==> config.mk <==
export PLATFORM = asap7
export DESIGN_NAME = vram_bus_arbiter_flat
export DESIGN_NICKNAME = d
export VERILOG_FILES = /design/src/rtl/vram_bus_arbiter_pkg.sv /design/src/rtl/vram_bus_arbiter_if.sv /design/src/rtl/vram_bus_arbiter_wait_counter.sv /design/src/rtl/vram_bus_arbiter.sv /design/src/flat_wrapper.sv
export SDC_FILE = /design/constraint.sdc
export NUM_CORES = 1
export LEC_CHECK = 0
export BUFFER_PORTS_ARGS = -buffer_cell BUFx2_ASAP7_75t_R
export CAP_MARGIN = 25
export CORE_MARGIN = 1.2
export CORE_UTILIZATION = 50
export CORNER = BC
export DETAILED_ROUTE_END_ITERATION = 12
export GPL_TIMING_DRIVEN = 0
export PLACE_DENSITY = 0.77
export SKIP_CTS_REPAIR_TIMING = 1
export SLEW_MARGIN = 20
export SYNTH_ARGS = -nofsm -noshare
export SYNTH_HDL_FRONTEND = slang
export SYNTH_SLANG_ARGS = --single-unit
==> constraint.sdc <==
# times in ps, capacitances in fF
create_clock -name clock -period 179 [get_ports clock]
set_input_delay 26.85 -clock clock [delete_from_list [all_inputs] [get_ports clock]]
set_output_delay 26.85 -clock clock [all_outputs]
set_load 0.5 [all_outputs]
==> src/rtl/vram_bus_arbiter_pkg.sv <==
// Shared types and widths for the VRAM bus arbiter slice.
package vram_bus_arbiter_pkg;

    localparam int unsigned VRAM_ADDR_W = 20;
    localparam int unsigned VRAM_DATA_W = 16;
    localparam int unsigned CTR_W       = 8;

    typedef enum logic [2:0] {
        IDLE,
        DRAIN,
        RD_ADDR,
        RD_WAIT,
        RD_DONE
    } arb_state_t;

    function automatic logic [CTR_W-1:0] sat_inc(input logic [CTR_W-1:0] v);
        return (v == '1) ? v : v + CTR_W'(1);
    endfunction

endpackage

==> src/rtl/vram_bus_arbiter_if.sv <==
// Read requester, write buffer and VRAM pin bundle seen by the arbiter.
interface vram_bus_arbiter_if;
    import vram_bus_arbiter_pkg::*;

    logic                   rd_req;
    logic [VRAM_ADDR_W-1:0] rd_addr;
    logic                   rd_ack;
    logic [VRAM_DATA_W-1:0] rd_data;
    logic                   rd_valid;
    logic                   wb_free;
    logic                   wb_io_en;
    logic                   wb_we_n;
    logic                   wb_ce_n;
    logic [VRAM_ADDR_W-1:0] wb_addr;
    logic [VRAM_DATA_W-1:0] wb_data;
    logic                   wb_almost_full;
    logic [VRAM_ADDR_W-1:0] vram_addr;
    logic [VRAM_DATA_W-1:0] vram_dout;
    logic [VRAM_DATA_W-1:0] vram_din;
    logic                   vram_dout_en;
    logic                   vram_ce_n;
    logic                   vram_we_n;
    logic                   vram_oe_n;

    modport master (
        input  rd_req, rd_addr, wb_io_en, wb_we_n, wb_ce_n, wb_addr, wb_data,
               wb_almost_full, vram_din,
        output rd_ack, rd_data, rd_valid, wb_free, vram_addr, vram_dout,
               vram_dout_en, vram_ce_n, vram_we_n, vram_oe_n
    );

    modport slave (
        output rd_req, rd_addr, wb_io_en, wb_we_n, wb_ce_n, wb_addr, wb_data,
               wb_almost_full, vram_din,
        input  rd_ack, rd_data, rd_valid, wb_free, vram_addr, vram_dout,
               vram_dout_en, vram_ce_n, vram_we_n, vram_oe_n
    );

endinterface

==> src/rtl/vram_bus_arbiter_wait_counter.sv <==
// Loadable down-counter that stops at zero; zero flag is combinational.
module vram_wait_counter #(
    parameter int unsigned WIDTH = 8
) (
    input  logic             clock,
    input  logic             RESET,
    input  logic             load,
    input  logic [WIDTH-1:0] load_val,
    input  logic             dec,
    output logic             zero
);

    logic [WIDTH-1:0] count;

    always_ff @(posedge clock or negedge RESET) begin
        if (!RESET) begin
            count <= '0;
        end else if (load) begin
            count <= load_val;
        end else if (dec && count != '0) begin
            count <= count - WIDTH'(1);
        end
    end

    assign zero = (count == '0);

endmodule

==> src/rtl/vram_bus_arbiter.sv <==
// Owns the VRAM port: write-buffer drains versus prioritised reads, with
// burst limit and post-burst write window to keep the write buffer moving.
module vram_bus_arbiter
    import vram_bus_arbiter_pkg::*;
#(
    parameter int unsigned READ_WAIT    = 1,
    parameter int unsigned MAX_BURST    = 8,
    parameter int unsigned WRITE_WINDOW = 4
) (
    input  logic               clock,
    input  logic               RESET,
    vram_bus_arbiter_if.master bus
);

    localparam logic [CTR_W-1:0] WAIT_LOAD = CTR_W'((READ_WAIT > 0) ? READ_WAIT - 1 : 0);
    localparam logic [CTR_W-1:0] BURST_MAX = CTR_W'(MAX_BURST);
    localparam logic [CTR_W-1:0] WIN_LOAD  = CTR_W'(WRITE_WINDOW);

    arb_state_t             state;
    logic                   out_of_reset;
    logic                   drain_first;
    logic [CTR_W-1:0]       burst_ctr;
    logic [VRAM_ADDR_W-1:0] rd_addr_q;
    logic [VRAM_ADDR_W-1:0] addr_r;
    logic                   ce_n_r;
    logic                   oe_n_r;
    logic                   rd_ack_r;
    logic                   rd_valid_r;
    logic [VRAM_DATA_W-1:0] rd_data_r;
    logic                   wb_free_r;
    logic                   wait_zero;
    logic                   win_zero;
    logic                   wb_path;

    vram_wait_counter #(.WIDTH(CTR_W)) u_wait_ctr (
        .clock    (clock),
        .RESET    (RESET),
        .load     (state == RD_ADDR),
        .load_val (WAIT_LOAD),
        .dec      (state == RD_WAIT),
        .zero     (wait_zero)
    );

    // Loaded only when leaving a burst with the write buffer nearly full.
    vram_wait_counter #(.WIDTH(CTR_W)) u_win_ctr (
        .clock    (clock),
        .RESET    (RESET),
        .load     ((state == RD_DONE) && bus.wb_almost_full),
        .load_val (WIN_LOAD),
        .dec      (state == IDLE),
        .zero     (win_zero)
    );

    always_ff @(posedge clock or negedge RESET) begin
        if (!RESET) begin
            state        <= IDLE;
            out_of_reset <= 1'b0;
            drain_first  <= 1'b0;
            burst_ctr    <= '0;
            rd_addr_q    <= '0;
            addr_r       <= '0;
            ce_n_r       <= 1'b1;
            oe_n_r       <= 1'b1;
            rd_ack_r     <= 1'b0;
            rd_valid_r   <= 1'b0;
            rd_data_r    <= '0;
            wb_free_r    <= 1'b0;
        end else begin
            out_of_reset <= 1'b1;
            rd_ack_r     <= 1'b0;
            rd_valid_r   <= 1'b0;
            case (state)
                IDLE: begin
                    if (bus.rd_req && win_zero) begin
                        state       <= DRAIN;
                        wb_free_r   <= 1'b0;
                        rd_addr_q   <= bus.rd_addr;
                        drain_first <= 1'b1;
                    end else begin
                        wb_free_r   <= 1'b1;
                    end
                end
                DRAIN: begin
                    // First DRAIN cycle always held: the buffer may launch one more write.
                    drain_first <= 1'b0;
                    if (!drain_first && !bus.wb_io_en) begin
                        state    <= RD_ADDR;
                        addr_r   <= rd_addr_q;
                        ce_n_r   <= 1'b0;
                        oe_n_r   <= 1'b0;
                        rd_ack_r <= 1'b1;
                    end
                end
                RD_ADDR: begin
                    burst_ctr <= sat_inc(burst_ctr);
                    state     <= (READ_WAIT > 0) ? RD_WAIT : RD_DONE;
                end
                RD_WAIT: begin
                    if (wait_zero) state <= RD_DONE;
                end
                RD_DONE: begin
                    rd_data_r  <= bus.vram_din;
                    rd_valid_r <= 1'b1;
                    if (bus.rd_req && (burst_ctr < BURST_MAX) && !bus.wb_almost_full) begin
                        state    <= RD_ADDR;
                        addr_r   <= bus.rd_addr;
                        rd_ack_r <= 1'b1;
                    end else begin
                        state     <= IDLE;
                        burst_ctr <= '0;
                        ce_n_r    <= 1'b1;
                        oe_n_r    <= 1'b1;
                        wb_free_r <= 1'b1;
                    end
                end
                default: state <= IDLE;
            endcase
        end
    end

    // out_of_reset keeps the pins parked while RESET is low even though state is IDLE.
    assign wb_path = out_of_reset && ((state == IDLE) || (state == DRAIN));

    always_comb begin
        bus.vram_addr    = addr_r;
        bus.vram_dout    = '0;
        bus.vram_we_n    = 1'b1;
        bus.vram_ce_n    = ce_n_r;
        bus.vram_oe_n    = oe_n_r;
        bus.vram_dout_en = 1'b0;
        if (wb_path) begin
            bus.vram_addr    = bus.wb_addr;
            bus.vram_dout    = bus.wb_data;
            bus.vram_we_n    = bus.wb_we_n;
            bus.vram_ce_n    = bus.wb_ce_n;
            bus.vram_oe_n    = 1'b1;
            bus.vram_dout_en = bus.wb_io_en;
        end
    end

    assign bus.rd_ack   = rd_ack_r;
    assign bus.rd_valid = rd_valid_r;
    assign bus.rd_data  = rd_data_r;
    assign bus.wb_free  = wb_free_r;

endmodule
==> src/flat_wrapper.sv <==
// flat-port wrapper written by rule: the top's interface ports become plain ports
module vram_bus_arbiter_flat import vram_bus_arbiter_pkg::*;
#(
    parameter int unsigned READ_WAIT    = 1,
    parameter int unsigned MAX_BURST    = 8,
    parameter int unsigned WRITE_WINDOW = 4
)
  (clock, RESET, bus_rd_req, bus_rd_addr, bus_wb_io_en, bus_wb_we_n, bus_wb_ce_n, bus_wb_addr, bus_wb_data, bus_wb_almost_full, bus_vram_din, bus_rd_ack, bus_rd_data, bus_rd_valid, bus_wb_free, bus_vram_addr, bus_vram_dout, bus_vram_dout_en, bus_vram_ce_n, bus_vram_we_n, bus_vram_oe_n);
  vram_bus_arbiter_if bus_i ();
  input  logic clock;
  input  logic RESET;
  input wire logic [$bits(bus_i.rd_req)-1:0] bus_rd_req;
  input wire logic [$bits(bus_i.rd_addr)-1:0] bus_rd_addr;
  input wire logic [$bits(bus_i.wb_io_en)-1:0] bus_wb_io_en;
  input wire logic [$bits(bus_i.wb_we_n)-1:0] bus_wb_we_n;
  input wire logic [$bits(bus_i.wb_ce_n)-1:0] bus_wb_ce_n;
  input wire logic [$bits(bus_i.wb_addr)-1:0] bus_wb_addr;
  input wire logic [$bits(bus_i.wb_data)-1:0] bus_wb_data;
  input wire logic [$bits(bus_i.wb_almost_full)-1:0] bus_wb_almost_full;
  input wire logic [$bits(bus_i.vram_din)-1:0] bus_vram_din;
  output wire logic [$bits(bus_i.rd_ack)-1:0] bus_rd_ack;
  output wire logic [$bits(bus_i.rd_data)-1:0] bus_rd_data;
  output wire logic [$bits(bus_i.rd_valid)-1:0] bus_rd_valid;
  output wire logic [$bits(bus_i.wb_free)-1:0] bus_wb_free;
  output wire logic [$bits(bus_i.vram_addr)-1:0] bus_vram_addr;
  output wire logic [$bits(bus_i.vram_dout)-1:0] bus_vram_dout;
  output wire logic [$bits(bus_i.vram_dout_en)-1:0] bus_vram_dout_en;
  output wire logic [$bits(bus_i.vram_ce_n)-1:0] bus_vram_ce_n;
  output wire logic [$bits(bus_i.vram_we_n)-1:0] bus_vram_we_n;
  output wire logic [$bits(bus_i.vram_oe_n)-1:0] bus_vram_oe_n;
  assign bus_i.rd_req = bus_rd_req;
  assign bus_i.rd_addr = bus_rd_addr;
  assign bus_i.wb_io_en = bus_wb_io_en;
  assign bus_i.wb_we_n = bus_wb_we_n;
  assign bus_i.wb_ce_n = bus_wb_ce_n;
  assign bus_i.wb_addr = bus_wb_addr;
  assign bus_i.wb_data = bus_wb_data;
  assign bus_i.wb_almost_full = bus_wb_almost_full;
  assign bus_i.vram_din = bus_vram_din;
  assign bus_rd_ack = bus_i.rd_ack;
  assign bus_rd_data = bus_i.rd_data;
  assign bus_rd_valid = bus_i.rd_valid;
  assign bus_wb_free = bus_i.wb_free;
  assign bus_vram_addr = bus_i.vram_addr;
  assign bus_vram_dout = bus_i.vram_dout;
  assign bus_vram_dout_en = bus_i.vram_dout_en;
  assign bus_vram_ce_n = bus_i.vram_ce_n;
  assign bus_vram_we_n = bus_i.vram_we_n;
  assign bus_vram_oe_n = bus_i.vram_oe_n;
  vram_bus_arbiter #(.READ_WAIT(READ_WAIT), .MAX_BURST(MAX_BURST), .WRITE_WINDOW(WRITE_WINDOW)) u_core (.clock(clock), .RESET(RESET), .bus(bus_i));
endmodule
==> asap7_excerpts/config.mk <==
# From asap7/config.mk (excerpt)
# A value set with ?= is a default, which the design's own settings replace.
export DONT_USE_CELLS          = *x1p*_ASAP7* *xp*_ASAP7*
export DONT_USE_CELLS          += SDF* ICG*
export PLACE_DENSITY ?= 0.60
export MIN_ROUTING_LAYER       ?= M2
export MIN_CLK_ROUTING_LAYER   ?= M4
export MAX_ROUTING_LAYER       ?= M7
==> asap7_excerpts/tech.lef <==
# From asap7/lef/asap7_tech_1x_201209.lef (excerpt)
LAYER M1
  TYPE ROUTING ;
  DIRECTION VERTICAL ;
  PITCH 0.036 ;
  WIDTH 0.018 ;
END M1
LAYER M2
  TYPE ROUTING ;
  DIRECTION HORIZONTAL ;
  WIDTH 0.018 ;
  PITCH 0.045 0.036 ;
END M2
LAYER M3
  TYPE ROUTING ;
  DIRECTION VERTICAL ;
  PITCH 0.036 ;
  WIDTH 0.018 ;
END M3
LAYER M4
  TYPE ROUTING ;
  DIRECTION HORIZONTAL ;
  PITCH 0.048 ;
  WIDTH 0.024 ;
END M4
LAYER M5
  TYPE ROUTING ;
  DIRECTION VERTICAL ;
  PITCH 0.048 ;
  WIDTH 0.024 ;
END M5
LAYER M6
  TYPE ROUTING ;
  DIRECTION HORIZONTAL ;
  PITCH 0.064 ;
  WIDTH 0.032 ;
END M6
LAYER M7
  TYPE ROUTING ;
  DIRECTION VERTICAL ;
  PITCH 0.064 ;
  WIDTH 0.032 ;
  TYPE ROUTING ;
  DIRECTION VERTICAL ;
END M7
# From asap7/lef/asap7sc7p5t_28_R_1x_220121a.lef (excerpt)
SITE asap7sc7p5t
  CLASS CORE ;
  SIZE 0.054 BY 0.270 ;
END asap7sc7p5t
==> asap7_excerpts/setRC.tcl <==
# From asap7/setRC.tcl (excerpt)
# kohm/um and fF/um, for estimates until the routed wires are extracted.
set_layer_rc -layer M2 -resistance 4.62311E-02 -capacitance 1.84542E-01
set_layer_rc -layer M3 -resistance 3.63251E-02 -capacitance 1.53955E-01
set_layer_rc -layer M4 -resistance 2.03083E-02 -capacitance 1.89434E-01
set_layer_rc -layer M5 -resistance 1.93005E-02 -capacitance 1.71593E-01
set_layer_rc -layer M6 -resistance 1.18619E-02 -capacitance 1.76146E-01
set_layer_rc -layer M7 -resistance 1.25311E-02 -capacitance 1.47030E-01
set_wire_rc -signal -resistance 3.23151E-02 -capacitance 1.73323E-01
set_wire_rc -clock -resistance 5.13971E-02 -capacitance 1.44549E-01
==> asap7_excerpts/cells.lib <==
/* Parts of the Liberty data used for synthesis and timing (excerpt, values as in the source). It
   holds, for a selection of cell families, the type with the most instances after synthesis of run
   1. It also covers part of the worst setup path after synthesis of run 1. Some of that path's arcs
   have their delay table, in full. The other tables are samples, cut to their first index points.
   Units and nominal conditions, the same in each file, are given once. Everything else is left out.
   */
/* asap7/lib/NLDM/asap7sc7p5t_AO_RVT_FF_nldm_211120.lib.gz */
library (asap7sc7p5t_AO_RVT_FF_nldm_211120) {
  delay_model : table_lookup;
  capacitive_load_unit (1,ff);
  leakage_power_unit : "1pW";
  time_unit : "1ps";
  voltage_unit : "1V";
  nom_temperature : 0;
  nom_voltage : 0.77;
  operating_conditions (PVT_0P77V_0C) {
    process : 1;
    temperature : 0;
    voltage : 0.77;
  }
  cell (AO21x1_ASAP7_75t_R) {
    area : 0.08748;
    leakage_power () {
      value : 82.0151;
    }
    pin (Y) {
      direction : output;
      function : "(A1 * A2) + (B)";
      max_capacitance : 46.08;
    }
    pin (A1) {
      direction : input;
      capacitance : 0.620008;
    }
    pin (A2) {
      direction : input;
      capacitance : 0.634173;
    }
    pin (B) {
      direction : input;
      capacitance : 0.634463;
    }
  }
}
/* asap7/lib/NLDM/asap7sc7p5t_INVBUF_RVT_FF_nldm_220122.lib.gz */
library (asap7sc7p5t_INVBUF_RVT_FF_nldm_211120) {
  lu_table_template (delay_template_7x7_x1) {
    variable_1 : input_net_transition;
    variable_2 : total_output_net_capacitance;
  }
  cell (BUFx4f_ASAP7_75t_R) {
    area : 0.11664;
    pin (Y) {
      direction : output;
      function : "A";
      max_capacitance : 184.32;
      timing () {
        related_pin : "A";
        timing_sense : positive_unate;
        timing_type : combinational;
        cell_fall (delay_template_7x7_x1) {
          index_1 ("5, 10, 20, 40, 80, 160, 320");
          index_2 ("2.88, 5.76, 11.52, 23.04, 46.08, 92.16, 184.32");
          values ( \
            "12.8191, 15.0062, 18.7808, 25.7411, 39.3084, 66.2967, 120.204", \
            "14.5053, 16.6978, 20.4654, 27.4395, 41.0018, 67.9863, 121.897", \
            "17.5658, 19.7144, 23.497, 30.4303, 44.0261, 70.997, 124.906", \
            "22.1217, 24.4244, 28.3201, 35.3996, 48.9658, 75.9369, 129.852", \
            "28.497, 30.9928, 35.071, 42.2038, 55.8164, 82.6524, 136.587", \
            "37.385, 40.1285, 44.4614, 51.7337, 65.3104, 92.2917, 146.166", \
            "50.1911, 53.2921, 58.1079, 65.806, 79.5884, 106.472, 160.174" \
          );
        }
      }
    }
    pin (A) {
      direction : input;
      capacitance : 1.08995;
    }
  }
  cell (INVx1_ASAP7_75t_R) {
    area : 0.04374;
    leakage_power () {
      value : 32.6162;
    }
    pin (Y) {
      direction : output;
      function : "!A";
      max_capacitance : 46.08;
    }
    pin (A) {
      direction : input;
      capacitance : 0.683716;
    }
  }
}
/* asap7/lib/NLDM/asap7sc7p5t_OA_RVT_FF_nldm_211120.lib.gz */
library (asap7sc7p5t_OA_RVT_FF_nldm_211120) {
  cell (OA21x2_ASAP7_75t_R) {
    area : 0.10206;
    leakage_power () {
      value : 118.393;
    }
    pin (Y) {
      direction : output;
      function : "(A1 * B) + (A2 * B)";
      max_capacitance : 92.16;
    }
    pin (A1) {
      direction : input;
      capacitance : 0.618357;
    }
    pin (A2) {
      direction : input;
      capacitance : 0.64849;
    }
    pin (B) {
      direction : input;
      capacitance : 0.636321;
    }
  }
}
/* asap7/lib/NLDM/asap7sc7p5t_SIMPLE_RVT_FF_nldm_211120.lib.gz */
library (asap7sc7p5t_SIMPLE_RVT_FF_nldm_250407) {
  cell (AND2x2_ASAP7_75t_R) {
    area : 0.08748;
    cell_leakage_power : 91.3895;
    leakage_power () {
      value : 91.3895;
    }
    pin (Y) {
      direction : output;
      function : "(A * B)";
      max_capacitance : 92.16;
    }
    pin (A) {
      direction : input;
      capacitance : 0.565527;
    }
    pin (B) {
      direction : input;
      capacitance : 0.577011;
    }
  }
}
/* asap7/lib/NLDM/asap7sc7p5t_SEQ_RVT_FF_nldm_220123.lib */
library (asap7sc7p5t_SEQ_RVT_FF_nldm_220123) {
  lu_table_template (delay_template_7x7) {
    variable_1 : input_net_transition;
    variable_2 : total_output_net_capacitance;
  }
  power_lut_template (passive_power_template_7x1) {
    variable_1 : input_transition_time;
  }
  cell (DFFASRHQNx1_ASAP7_75t_R) {
    area : 0.37908;
    leakage_power () {
      value : 190.671;
    }
    pin (QN) {
      direction : output;
      function : "IQN";
      max_capacitance : 46.08;
      timing () {
        related_pin : "CLK";
        timing_sense : non_unate;
        timing_type : rising_edge;
        cell_rise (delay_template_7x7) {
          index_1 ("5, 10, 20, 40, 80, 160, 320");
          index_2 ("0.72, 1.44, 2.88, 5.76, 11.52, 23.04, 46.08");
          values ( \
            "36.9439, 40.4758, 46.3054, 55.9834, 72.4464, 103.23, 163.707", \
            "38.459, 42.001, 47.8334, 57.5094, 74.0094, 104.727, 165.441", \
            "41.1668, 44.7092, 50.5411, 60.2201, 76.7139, 107.432, 168.159", \
            "45.1073, 48.6359, 54.4694, 64.1477, 80.6348, 111.372, 172.001", \
            "50.24, 53.786, 59.6159, 69.2883, 85.7843, 116.456, 177.253", \
            "56.9003, 60.432, 66.263, 75.9417, 92.3965, 123.158, 183.723", \
            "64.9872, 68.507, 74.3301, 83.9773, 100.474, 131.281, 191.669" \
          );
        }
      }
    }
    pin (CLK) {
      direction : input;
      capacitance : 0.503152;
      internal_power () {
        when : "(!D * !RESETN * !SETN * !QN)";
        rise_power (passive_power_template_7x1) {
          index_1 ("5, 10, 20");
          values ( \
            "0.3345, 0.32966, 0.324972" \
          );
        }
      }
    }
    pin (D) {
      direction : input;
      capacitance : 0.623429;
    }
    pin (RESETN) {
      direction : input;
      capacitance : 0.802909;
    }
    pin (SETN) {
      direction : input;
      capacitance : 1.16446;
    }
    ff (IQN,IQNN) {
      clear : "!SETN";
      clocked_on : "CLK";
      next_state : "!D";
      preset : "!RESETN";
    }
  }
}
* Cells and area after synthesis of run 1, for the excerpt's cell types
** Instances and area
- DFFASRHQNx1 :: number 89, area of all instances 33.738 µm²
- INVx1 :: number 75, area of all instances 3.280 µm²
- AO21x1 :: number 73, area of all instances 6.386 µm²
- AND2x2 :: number 46, area of all instances 4.024 µm²
- OA21x2 :: number 27, area of all instances 2.756 µm²
- BUFx4f :: number 3, area of all instances 0.350 µm²
- types not in the excerpt (36) :: number 217, area of all instances 24.363 µm²
- total :: number 530, area of all instances 74.897 µm²

* Cell delays on the worst setup path before layout of run 1
No wires, ideal clock.
** Start of the path
- Kind :: flip-flop to flip-flop
- Clock arrival at the launching flip-flop :: 0.0 ps
** Arcs
- DFFASRHQNx1 :: timing arc CLK -> QN, edges rise -> rise, input slew 0.0 ps, output load 2.22 fF, arc delay 42.1 ps, arrival at the output 42.1 ps
- BUFx4f :: timing arc A -> Y, edges rise -> rise, input slew 23.3 ps, output load 9.13 fF, arc delay 21.8 ps, arrival at the output 63.9 ps
- AND3x2 :: timing arc A -> Y, edges rise -> rise, input slew 17.1 ps, output load 6.32 fF, arc delay 31.6 ps, arrival at the output 95.6 ps
- NAND3x2 :: timing arc B -> Y, edges rise -> fall, input slew 24.8 ps, output load 5.49 fF, arc delay 14.4 ps, arrival at the output 110.0 ps
- BUFx4f :: timing arc A -> Y, edges fall -> fall, input slew 23.0 ps, output load 10.81 fF, arc delay 23.8 ps, arrival at the output 133.7 ps
- NAND2x1 :: timing arc B -> Y, edges fall -> rise, input slew 17.0 ps, output load 0.64 fF, arc delay 9.1 ps, arrival at the output 142.8 ps
- OA21x2 :: timing arc B -> Y, edges rise -> rise, input slew 12.4 ps, output load 0.62 fF, arc delay 16.1 ps, arrival at the output 158.9 ps
** At the end point
- Data arrival time :: 158.9 ps
- Required time :: 164.3 ps
- Path slack :: 5.4 ps

==> reports/metrics.csv, run 1 <==
stage,metric,value,unit
status,status,finished with violations,
status,violations,setup timing,
floorplanning,num_io_pins,138,
yosys,yosysWarnings,1,
sta,period_needed,236.3,ps
yosys,synth_top_cell_by_area,DFFASRHQNx1,
global_routing,grt_pass1_vias,5269,
cells_and_area,area_growth,36.89,%
clock_tree,cts-buffers-inserted,9,
global_routing,track_usage,8.990,%
clock_tree,root_buffer,BUFx4,
yosys,synth_top_area_share,45.05,%
cells_and_area,fill_cells,699,
clock_tree,htreeDepth,3,
yosys,syn-instance-count,530,
power,cellPowerDensity,11070,nW/um2
clock_tree,path_clk_slew,22,ps
cells_and_area,drive_above_1_share,43.04,%
yosys,synth_top_flop_cell,DFFASRHQNx1,
floorplanning,start_util,51.89,%
detailed_routing,drt_iter0_markers,119,
sta,grt_setup_unrepaired,true,
detailed_routing,drcViolationCount,0,
yosys,ys_async_sr_fraction,100.0,%
placement,portBuffers,137,
setup_path,r2r_cells,9,
floorplanning,num_rows,44,
detailed_routing,final_antenna_net_count,0,
placement,gp_congestion,0.5436,
sta,setup_slack,-57.33,ps
cells_and_area,final_common_cell,BUFx2,
clock_tree,clock-sinks,89,
sta,slew_viol_final,0,
clock_tree,insertion_delay,50,ps
sta,worst_clock_skew,3.418,ps
run,cap_violations,0,
setup_path,required,152,ps
power,vdd_drop_max,0.005265,V
clock_tree,cts_tree,built,
detailed_routing,drtPass1Iterations,4,
sta,hold_violations,0,
setup_path,cp-start-kind,flop,
yosys,synth_seq_cells,89,
cells_and_area,final_nets,923,
sta,max_freq,4231,MHz
sta,setup_viol,105,
yosys,synth_area_leaders,"DFFASRHQNx1, AO21x1, AOI211x1, AND2x2, AND3x1",
cells_and_area,mostFrequentLayoutCells,"BUFx2, TIEHIx1, DFFASRHQNx1, INVx1, AO21x1",
floorplanning,design.core.area,144.3,um2
global_routing,grt_pass1_wl,2.520,mm
floorplanning,die_y,14.64,um
floorplanning,die_w,14.64,um
power,power_leakage,65.22,nW
sta,maxSlewHeadroom,64.67,%
placement,post-place-ws,-17.54,ps
global_routing,overflow,0,
setup_path,setup.worst_path.end_class,output port,
detailed_routing,vias,6004,
setup_path,critPathKind,flop to output port,
setup_path,arrival,209,ps
sta,timing.final.crit_share,132.0,%
yosys,syn_avg_cell_area,0.1413,um2
detailed_routing,wl_per_cell,1.817,um
detailed_routing,routed_wl,1.701,mm
yosys,netlist_area,74.90,um2
yosys,ys_seq_area_share,45.05,%
cells_and_area,num_antenna_cells,0,
hold_path,hp-class,primary input to asynchronous set/reset pin,
sta,tightest_slew,113.0,ps
detailed_routing,viasPerCell,6.415,
floorplanning,die_area,214.3,um2
yosys,synth.distinct_cells,42,
global_routing,grt_max_degree,47,
power,finalPower,0.001135,W
placement,dpl.hpwl,1.243,mm
clock_tree,clock_path_buffers,2,
setup_path,cp_max_fo,8,
## worst max-delay path, cell delays in order (launching register included)
cell	delay [ps]
DFFASRHQNx1	45
BUFx6f	18
NAND2x2	13
NOR2x2	19
BUFx6f	20
AND2x2	14
AO21x1	15
BUFx2	13
## synthesized netlist by cell type (2+ instances only)
cell         instances
AND5x2               2
AND4x1               7
DFFASRHQNx1         89
OR3x1                6
BUFx2               19
XNOR2x2              2
BUFx3                8
OA21x2              27
OAI22x1              2
NAND2x2              2
AND2x2              46
AOI211x1            27
OR2x2                5
AO21x1              73
INVx2                2
NOR2x1               9
OA31x2               2
AND3x1              46
OAI21x1              4
BUFx4f               3
NAND3x1              2
AO22x1               2
NOR3x1               2
NAND2x1             27
AOI21x1             22
INVx1               75
BUFx6f               2
BUFx12f              2
OR4x1                2
## metrics by stage
| step | instances | TNS (ps) | hold slack (ps) | cell area [um2] | utilization [%] |
|---|---|---|---|---|---|
| 2_1_floorplan | 619 | 0 | 1.058 | 78.79 | - |
| 3_3_place_gp | 844 | -350.2 | 39.07 | 91.34 | 63.28 |
| 3_5_place_dp | 845 | -462.4 | 39.36 | 91.68 | 63.52 |
| 4_1_cts | 860 | -2776 | -9.841 | 93.46 | 64.75 |
| 5_1_grt | 936 | -3136 | 1.039 | 102.5 | 71.03 |
| 6_report | 936 | -2646 | 0.4125 | 102.5 | 71.03 |
## registers in the layout, indices dropped and copies added (netlist names), 3 cells and up
name and count:
u_core.state 3, u_core.addr_r 20, u_core.rd_addr_q 20, u_core.u_win_ctr.count 8, u_core.bus.rd_data 16, u_core.u_wait_ctr.count 8, u_core.burst_ctr 8
## layout make-up
| class | count | area (um2) | share of cell area [%] |
|---|---|---|---|
| timing repair buffer | 215 | 17.16 | 16.74 |
| tap | 88 | 2.566 | 2.503 |
| tie | 90 | 3.937 | 3.840 |
| sequential | 89 | 33.74 | 32.91 |
| buffer | 32 | 4.010 | 3.911 |
| clock inverter | 3 | 0.2770 | 0.2702 |
| multi-input combinational | 329 | 35.82 | 34.94 |
| inverter | 78 | 3.514 | 3.427 |
| clock buffer | 12 | 1.502 | 1.465 |
## cells by family (layout without fill, tap and decap cells)
family	count (synthesis)	in the layout	share of synthesized area (%)
AND/OR/NAND/NOR	162	163	20.71
other	1	90	0.05840
AO/OA/AOI/OAI	164	164	24.78
flip-flops	89	89	45.05
XOR/XNOR	2	2	0.4283
buffers and inverters	112	340	8.974
## report_power, final
group | internal [W] | switching, W
Sequential | 0.000474 | 0.000000575
Clock | 0.000219 | 0.000260
Combinational | 0.0000986 | 0.0000818
## worst paths after layout
path / from / to / slack [ps]
max: u_core.state[1]$_DFFE_PN0P_ / bus_vram_addr[17] / -57
min: RESET / u_core.bus.rd_data[13]$_DFFE_PN0P_ / 0.4
max reg2reg: u_core.state[1]$_DFFE_PN0P_ / u_core.addr_r[3]$_DFFE_PN0P_ / -25
min reg2reg: u_core.u_wait_ctr.count[7]$_DFFE_PN0P_ / u_core.u_wait_ctr.count[7]$_DFFE_PN0P_ / 39
max in group asynchronous: RESET / u_core.ce_n_r$_DFFE_PN1P_ / 93
min in group clock: bus_rd_addr[17] / u_core.rd_addr_q[17]$_DFFE_PN0P_ / 4
## routing by layer
layer	routed length [um]	part of all wire [%]	global-route usage [%]
M7	0	0	0
M4	194	11	2.985
M3	844	50	18.10
M6	0	0	0
M5	58	3.4	3.017
M2	605	36	19.91
No activity file was read; power rests on OpenSTA's default activity.
==> run 2, diff against run 1 <==
--- a/config.mk
+++ b/config.mk
@@ -8,3 +8,3 @@
 export BUFFER_PORTS_ARGS = -buffer_cell BUFx2_ASAP7_75t_R
-export CAP_MARGIN = 25
+export CAP_MARGIN = 0
 export CORE_MARGIN = 1.2
==> constraint.sdc (replaced) <==
# times in ps, capacitances in fF
create_clock -name clock -period 179 [get_ports clock]
set_input_delay 35.8 -clock clock [delete_from_list [all_inputs] [get_ports clock]]
set_output_delay 35.8 -clock clock [all_outputs]
set_load 0.5 [all_outputs]
==> run 2 against run 1 <==
Against the previous run:
- the flow still finishes with violations (setup timing)
- register-to-register slack improved by 5 ps
- fmax is 4.1% lower
- clock skew increased by 1.1 ps
- sequential power is essentially flat
- sequential share of layout area is 0.75 points higher
- non-clock buffer count down 23
- count of clock-buffer cells in the layout is 1 lower
- utilization down 1.6 points
- first-iteration DRC count decreased by 21%
- via count is 3.4% lower
- final cell count fell by 2.5%
- critical path depth did not move
- critical endpoint is now bus_vram_addr[11]
- highest routed layer unchanged
==> reports/metrics.csv, run 2 (synthesis results as in run 1) <==
stage,metric,value,unit,change
status,violations,setup timing,,unchanged
setup_path,critPathTopFamily,buffers and inverters,,unchanged
floorplanning,die_w,14.64,um,unchanged
status,status,finished with violations,,unchanged
detailed_routing,vias,5800,,was 6004
floorplanning,design.core.area,144.3,um2,unchanged
power,cellPowerDensity,11020,nW/um2,was 11070 nW/um2
sta,slew_viol_final,0,,unchanged
floorplanning,num_rows,44,,unchanged
setup_path,crit_chain,BUFx6f > NAND2x2 > NOR2x2 > BUFx6f > AND2x2 > AO21x1 > BUFx2,,unchanged
run,cap_violations,0,,unchanged
cells_and_area,final_nets,899,,was 923
cells_and_area,fill_cells,712,,was 699
setup_path,required,143,ps,was 152 ps
detailed_routing,m4_length,189,um,was 194 um
cells_and_area,drive_above_1_share,41.09,%,was 43.04%
power,power_leakage,62.42,nW,was 65.22 nW
setup_path,cp_max_fo,8,,unchanged
setup_path,cp_num_buf_inv,3,,unchanged
cells_and_area,seq_area,33.74,um2,unchanged
sta,tightest_slew,115.6,ps,was 113.0 ps
setup_path,arrival,211,ps,was 209 ps
detailed_routing,routed_wl,1.655,mm,was 1.701 mm
sta,period_needed,246.5,ps,was 236.3 ps
global_routing,track_usage,8.923,%,was 8.990%
sta,worst_clock_skew,4.475,ps,was 3.418 ps
global_routing,grt_pass1_wl,2.508,mm,was 2.520 mm
floorplanning,start_util,51.89,%,unchanged
hold_path,hp-class,primary input to flop,,was primary input to asynchronous set/reset pin
sta,setup_slack,-67.54,ps,was -57.33 ps
placement,dpl.hpwl,1.227,mm,was 1.243 mm
cells_and_area,mostFrequentLayoutCells,"BUFx2, TIEHIx1, DFFASRHQNx1, INVx1, AO21x1",,unchanged
detailed_routing,m2_length,588,um,was 605 um
detailed_routing,highest-signal-layer,M5,,unchanged
global_routing,overflow,0,,unchanged
clock_tree,htreeDepth,3,,unchanged
sta,timing.final.crit_share,137.7,%,was 132.0%
global_routing,grt_max_degree,90,,was 47
detailed_routing,drt_iter0_markers,94,,was 119
detailed_routing,drcViolationCount,0,,unchanged
cells_and_area,utilization,69.45,%,was 71.03%
setup_path,critPathKind,flop to output port,,unchanged
placement,gp_congestion,0.5436,,unchanged
cells_and_area,fin_area,100.3,um2,was 102.5 um2
sta,max_freq,4056,MHz,was 4231 MHz
clock_tree,path_clk_slew,20,ps,was 22 ps
clock_tree,clock_path_buffers,2,,unchanged
cells_and_area,multiInputGateArea,35.47,um2,was 35.82 um2
floorplanning,num_io_pins,138,,unchanged
placement,portBuffers,137,,unchanged
setup_path,crit_top_cell,BUFx6f,,unchanged
detailed_routing,drtPass1Iterations,3,,was 4
clock_tree,clock-sinks,89,,unchanged
power,vdd_drop_max,0.005467,V,was 0.005265 V
clock_tree,insertion_delay,50,ps,about the same
sta,worst_hold_slack,3.195,ps,was 0.4125 ps
clock_tree,root_buffer,BUFx4,,unchanged
clock_tree,cts_tree,built,,unchanged
setup_path,cp-start-kind,flop,,unchanged
setup_path,slowest_stage,DFFASRHQNx1,,unchanged
sta,fin_tns_setup,-3243,ps,was -2646 ps
sta,hold_violations,0,,unchanged
detailed_routing,m3_length,818,um,was 844 um
detailed_routing,viasPerCell,6.353,,was 6.415
floorplanning,die_y,14.64,um,unchanged
detailed_routing,final_antenna_net_count,0,,unchanged
sta,setup_viol,93,,was 105
placement,dpl-instance-area,91.36,um2,was 91.68 um2
setup_path,setup.worst_path.end_class,output port,,unchanged
setup_path,slowest_delay,45,ps,about the same
cells_and_area,area_growth,33.85,%,was 36.89%
cells_and_area,num_antenna_cells,0,,unchanged
global_routing,grt_pass1_vias,5238,,was 5269
detailed_routing,wl_per_cell,1.813,um,was 1.817 um
power,finalPower,0.001105,W,was 0.001135 W
clock_tree,cts-buffers-inserted,9,,unchanged
sta,maxSlewHeadroom,63.86,%,was 64.67%
cells_and_area,final_common_cell,BUFx2,,unchanged
sta,grt_setup_unrepaired,true,,unchanged
floorplanning,die_area,214.3,um2,unchanged
run 2: cell types whose count changed in the layout (fill, tap and decap cells not counted), moves of 2 or more:
| cell | change |
|---|---|
| INVx4 | -2 |
| INVx3 | +2 |
| BUFx6f | -8 |
| INVx5 | +2 |
| BUFx8 | -2 |
| BUFx3 | -7 |
| BUFx2 | -13 |
| BUFx12f | +2 |
| AND2x4 | +2 |
| AND2x2 | -2 |
| BUFx4f | +4 |
run 2: through the flow:
| step | instances | worst slack (ps) |
|---|---|---|
| global route | 913 | -75.25 |
| CTS | 860 | -82.61 |
| finish | 913 | -67.54 |
| global placement | 844 | -24.19 |
| floorplan | 619 | -0.1496 |
| detailed placement | 844 | -27.14 |
run 2: final cells by class:
cell class | count | area share [%]
Tap cell | 88 | 2.560
Multi-Input combinational cell | 328 | 35.38
Sequential cell | 89 | 33.65
Clock inverter | 5 | 0.4508
Timing Repair Buffer | 191 | 15.30
Tie cell | 90 | 3.927
Buffer | 33 | 4.014
Clock buffer | 11 | 1.222
Inverter | 78 | 3.490
run 2: per-layer routing:
| layer | vias up | track usage, % |
|---|---|---|
| M7 | - | 0 |
| M6 | 0 | 0 |
| M5 | 0 | 2.766 |
| M4 | 58 | 3.115 |
| M3 | 370 | 17.96 |
| M2 | 3110 | 19.83 |
| M1 | 2262 | - |
run 2: worst paths after layout:
path	end	cells after the start	slack, ps	from
max	bus_vram_addr[11]	7	-68	u_core.state[1]$_DFFE_PN0P_
min	u_core.rd_addr_q[1]$_DFFE_PN0P_	2	3	bus_rd_addr[1]
max reg2reg	u_core.rd_addr_q[18]$_DFFE_PN0P_	7	-20	u_core.state[2]$_DFFE_PN0P_
min reg2reg	u_core.u_wait_ctr.count[7]$_DFFE_PN0P_	1	40	u_core.u_wait_ctr.count[7]$_DFFE_PN0P_
max in group asynchronous	u_core.ce_n_r$_DFFE_PN1P_	3	64	RESET
min in group asynchronous	u_core.bus.rd_data[1]$_DFFE_PN0P_	2	8	RESET
run 2: where the power goes:
group          internal [W]  switching (W)
sequential         0.000474    0.000000573
clock              0.000185       0.000274
combinational     0.0000923      0.0000795
total              0.000751       0.000354
==> run 3, diff against run 2 <==
- CORE_MARGIN: 1.2 -> default
==> run 3 against run 2 <==
Against the previous run:
- the run still ends with setup timing unresolved
- power increased by 1.8%
- global-route usage increased by 0.42 points
- critical path depth unchanged
- sequential cell count unchanged
- first-iteration DRC count increased by 49%
- routed wire length increased by 1.5%
- setup slack improved by 1.6 ps
- highest routed layer unchanged
- worst hold slack improved by 2.7 ps
- via count increased by 3.7%
- sequential share of layout area decreased by 0.43 points
- fmax increased by 0.64%
- critical endpoint is now bus_vram_addr[18]
==> reports/metrics.csv, run 3 (synthesis results as in run 1) <==
stage,metric,value,unit,change
power,p_sw_share,30.02,%,was 32.04%
setup_path,required,143,ps,about the same
cells_and_area,drive_above_1_share,41.85,%,was 41.09%
floorplanning,design.core.area,148.3,um2,was 144.3 um2
detailed_routing,drcViolationCount,0,,unchanged
clock_tree,htreeDepth,3,,unchanged
placement,gp_congestion,0.5789,,was 0.5436
detailed_routing,m3_length,844,um,was 818 um
sta,timing.final.crit_share,136.9,%,was 137.7%
clock_tree,insertion_delay,49,ps,was 50 ps
cells_and_area,mostFrequentLayoutCells,"BUFx2, TIEHIx1, DFFASRHQNx1, INVx1, AO21x1",,unchanged
detailed_routing,vias,6013,,was 5800
global_routing,grt_max_degree,90,,unchanged
hold_path,hp-class,primary input to flop,,unchanged
sta,fin_tns_setup,-3047,ps,was -3243 ps
clock_tree,clock-sinks,89,,unchanged
sta,grt_setup_unrepaired,true,,unchanged
sta,setup_slack,-65.98,ps,was -67.54 ps
placement,placed_cells,846,,was 844
power,pwr-share-clk,42.3,%,was 41.5%
cells_and_area,final_nets,909,,was 899
power,cellPowerDensity,11080,nW/um2,was 11020 nW/um2
sta,worst_clock_skew,3.806,ps,was 4.475 ps
detailed_routing,drtPass1Iterations,4,,was 3
status,status,finished with violations,,unchanged
cells_and_area,area_growth,35.57,%,was 33.85%
setup_path,arrival,209,ps,was 211 ps
setup_path,cp_max_fo,8,,unchanged
power,p_seq_share,42.2,%,was 42.9%
setup_path,setup.worst_path.end_class,output port,,unchanged
run,cap_violations,0,,unchanged
floorplanning,die_area,202.7,um2,was 214.3 um2
cells_and_area,utilization,68.48,%,was 69.45%
sta,hold_violations,0,,unchanged
sta,setup_viol,90,,was 93
detailed_routing,routed_wl,1.680,mm,was 1.655 mm
clock_tree,clock_path_buffers,2,,unchanged
detailed_routing,drt_iter0_markers,140,,was 94
global_routing,track_usage,9.347,%,was 8.923%
sta,tightest_slew,55.07,ps,was 115.6 ps
floorplanning,num_rows,45,,was 44
floorplanning,die_y,14.24,um,was 14.64 um
setup_path,crit_top_cell,BUFx6f,,unchanged
placement,portBuffers,137,,unchanged
power,p_switching,0.0003376,W,was 0.0003540 W
power,pwr-share-comb,15.5,%,about the same
global_routing,grt_pass1_vias,5330,,was 5238
status,violations,setup timing,,unchanged
detailed_routing,wl_per_cell,1.818,um,was 1.813 um
placement,dpl.hpwl,1.196,mm,was 1.227 mm
sta,maxSlewHeadroom,82.79,%,was 63.86%
global_routing,overflow,0,,unchanged
clock_tree,root_buffer,BUFx4,,unchanged
setup_path,slowest_stage,DFFASRHQNx1,,unchanged
setup_path,critPathKind,flop to output port,,unchanged
setup_path,critPathTopFamily,buffers and inverters,,unchanged
power,finalPower,0.001125,W,was 0.001105 W
setup_path,cp-start-kind,flop,,unchanged
power,vdd_drop_max,0.003644,V,was 0.005467 V
detailed_routing,highest-signal-layer,M5,,unchanged
setup_path,slowest_delay,45,ps,about the same
floorplanning,num_io_pins,138,,unchanged
cells_and_area,final_common_cell,BUFx2,,unchanged
detailed_routing,m4_length,211,um,was 189 um
cells_and_area,num_antenna_cells,0,,unchanged
sta,slew_viol_final,0,,unchanged
global_routing,grt_pass1_wl,2.453,mm,was 2.508 mm
floorplanning,die_w,14.24,um,was 14.64 um
power,power_leakage,64.18,nW,was 62.42 nW
clock_tree,cts-buffers-inserted,9,,unchanged
power,p_int,0.0007869,W,was 0.0007509 W
sta,max_freq,4082,MHz,was 4056 MHz
clock_tree,cts_tree,built,,unchanged
detailed_routing,viasPerCell,6.508,,was 6.353
sta,period_needed,245.0,ps,was 246.5 ps
setup_path,crit_chain,BUFx6f > NAND2x2 > NOR2x2 > BUFx6f > AND2x2 > AO21x1 > BUFx2,,unchanged
cells_and_area,final_cell_count_no_fill,924,,was 913
cells_and_area,fin_area,101.5,um2,was 100.3 um2
clock_tree,path_clk_slew,20,ps,about the same
floorplanning,start_util,50.51,%,was 51.89%
placement,dpl-instance-area,91.42,um2,was 91.36 um2
detailed_routing,final_antenna_net_count,0,,unchanged
cells_and_area,fill_cells,715,,was 712
setup_path,cp_num_buf_inv,3,,unchanged
detailed_routing,m2_length,567,um,was 588 um
run 3: changes by cell type in the layout (fill, tap and decap cells not counted), moves of 2 or more:
| cell | before | now |
|---|---|---|
| INVx5 | 3 | 1 |
| AND2x2 | 31 | 35 |
| BUFx12f | 4 | 2 |
| BUFx8 | 0 | 2 |
| BUFx2 | 147 | 154 |
| BUFx4f | 9 | 3 |
| BUFx3 | 52 | 50 |
| AND2x4 | 16 | 12 |
| BUFx6f | 12 | 22 |
run 3: power by group through the flow:
stage | Combinational, W | Sequential [W] | Clock (W)
after floorplan | 0.0000620 | 0.000490 | 0
after global placement | 0.000139 | 0.000491 | 0
after detailed placement | 0.000141 | 0.000491 | 0
after CTS | 0.000141 | 0.000476 | 0.000481
after global routing | 0.000183 | 0.000474 | 0.000503
final | 0.000175 | 0.000475 | 0.000475
run 3: path summary, 6_finish.rpt:
check / startpoint / endpoint / slack [ps] / cells past startpoint
max: u_core.state[2]$_DFFE_PN0P_ / bus_vram_addr[18] / -66 / 7
min: bus_vram_din[14] / u_core.bus.rd_data[14]$_DFFE_PN0P_ / 6 / 3
max reg2reg: u_core.state[1]$_DFFE_PN0P_ / u_core.addr_r[4]$_DFFE_PN0P_ / -17 / 9
min reg2reg: u_core.u_wait_ctr.count[7]$_DFFE_PN0P_ / u_core.u_wait_ctr.count[7]$_DFFE_PN0P_ / 39 / 1
max in group asynchronous: RESET / u_core.u_win_ctr.count[2]$_DFFE_PN0P_ / 105 / 5
min in group asynchronous: RESET / u_core.bus.rd_ack$_DFF_PN0_ / 13 / 4
run 3: per-stage QoR:
| step | hold slack [ps] | setup WS [ps] |
|---|---|---|
| after floorplan | 10.01 | -0.1496 |
| final | 5.928 | -65.98 |
| after global placement | 38.90 | -24.70 |
| after global routing | 3.352 | -72.25 |
| after CTS | -0.9757 | -81.61 |
| after detailed placement | 39.04 | -25.29 |
run 3: cell type report:
| cell class | count | area, um2 | share of cell area (%) |
|---|---|---|---|
| multi-input combinational | 329 | 35.65 | 35.11 |
| sequential | 89 | 33.74 | 33.23 |
| timing repair buffer | 200 | 16.26 | 16.01 |
| buffer | 33 | 4.068 | 4.006 |
| tie | 90 | 3.937 | 3.877 |
| inverter | 78 | 3.499 | 3.446 |
| tap | 90 | 2.624 | 2.585 |
| clock buffer | 12 | 1.502 | 1.479 |
| clock inverter | 3 | 0.2624 | 0.2585 |
run 3: worst min-delay path: stages:
cell	delay (ps)
BUFx2	10
AND3x1	10
AO21x1	12
run 3: metal layers:
layer	GRT usage (%)	vias to the layer above
M3	19.35	455
M6	0	0
M1	-	2283
M7	0	-
M2	20.38	3202
M5	3.122	0
M4	2.796	73
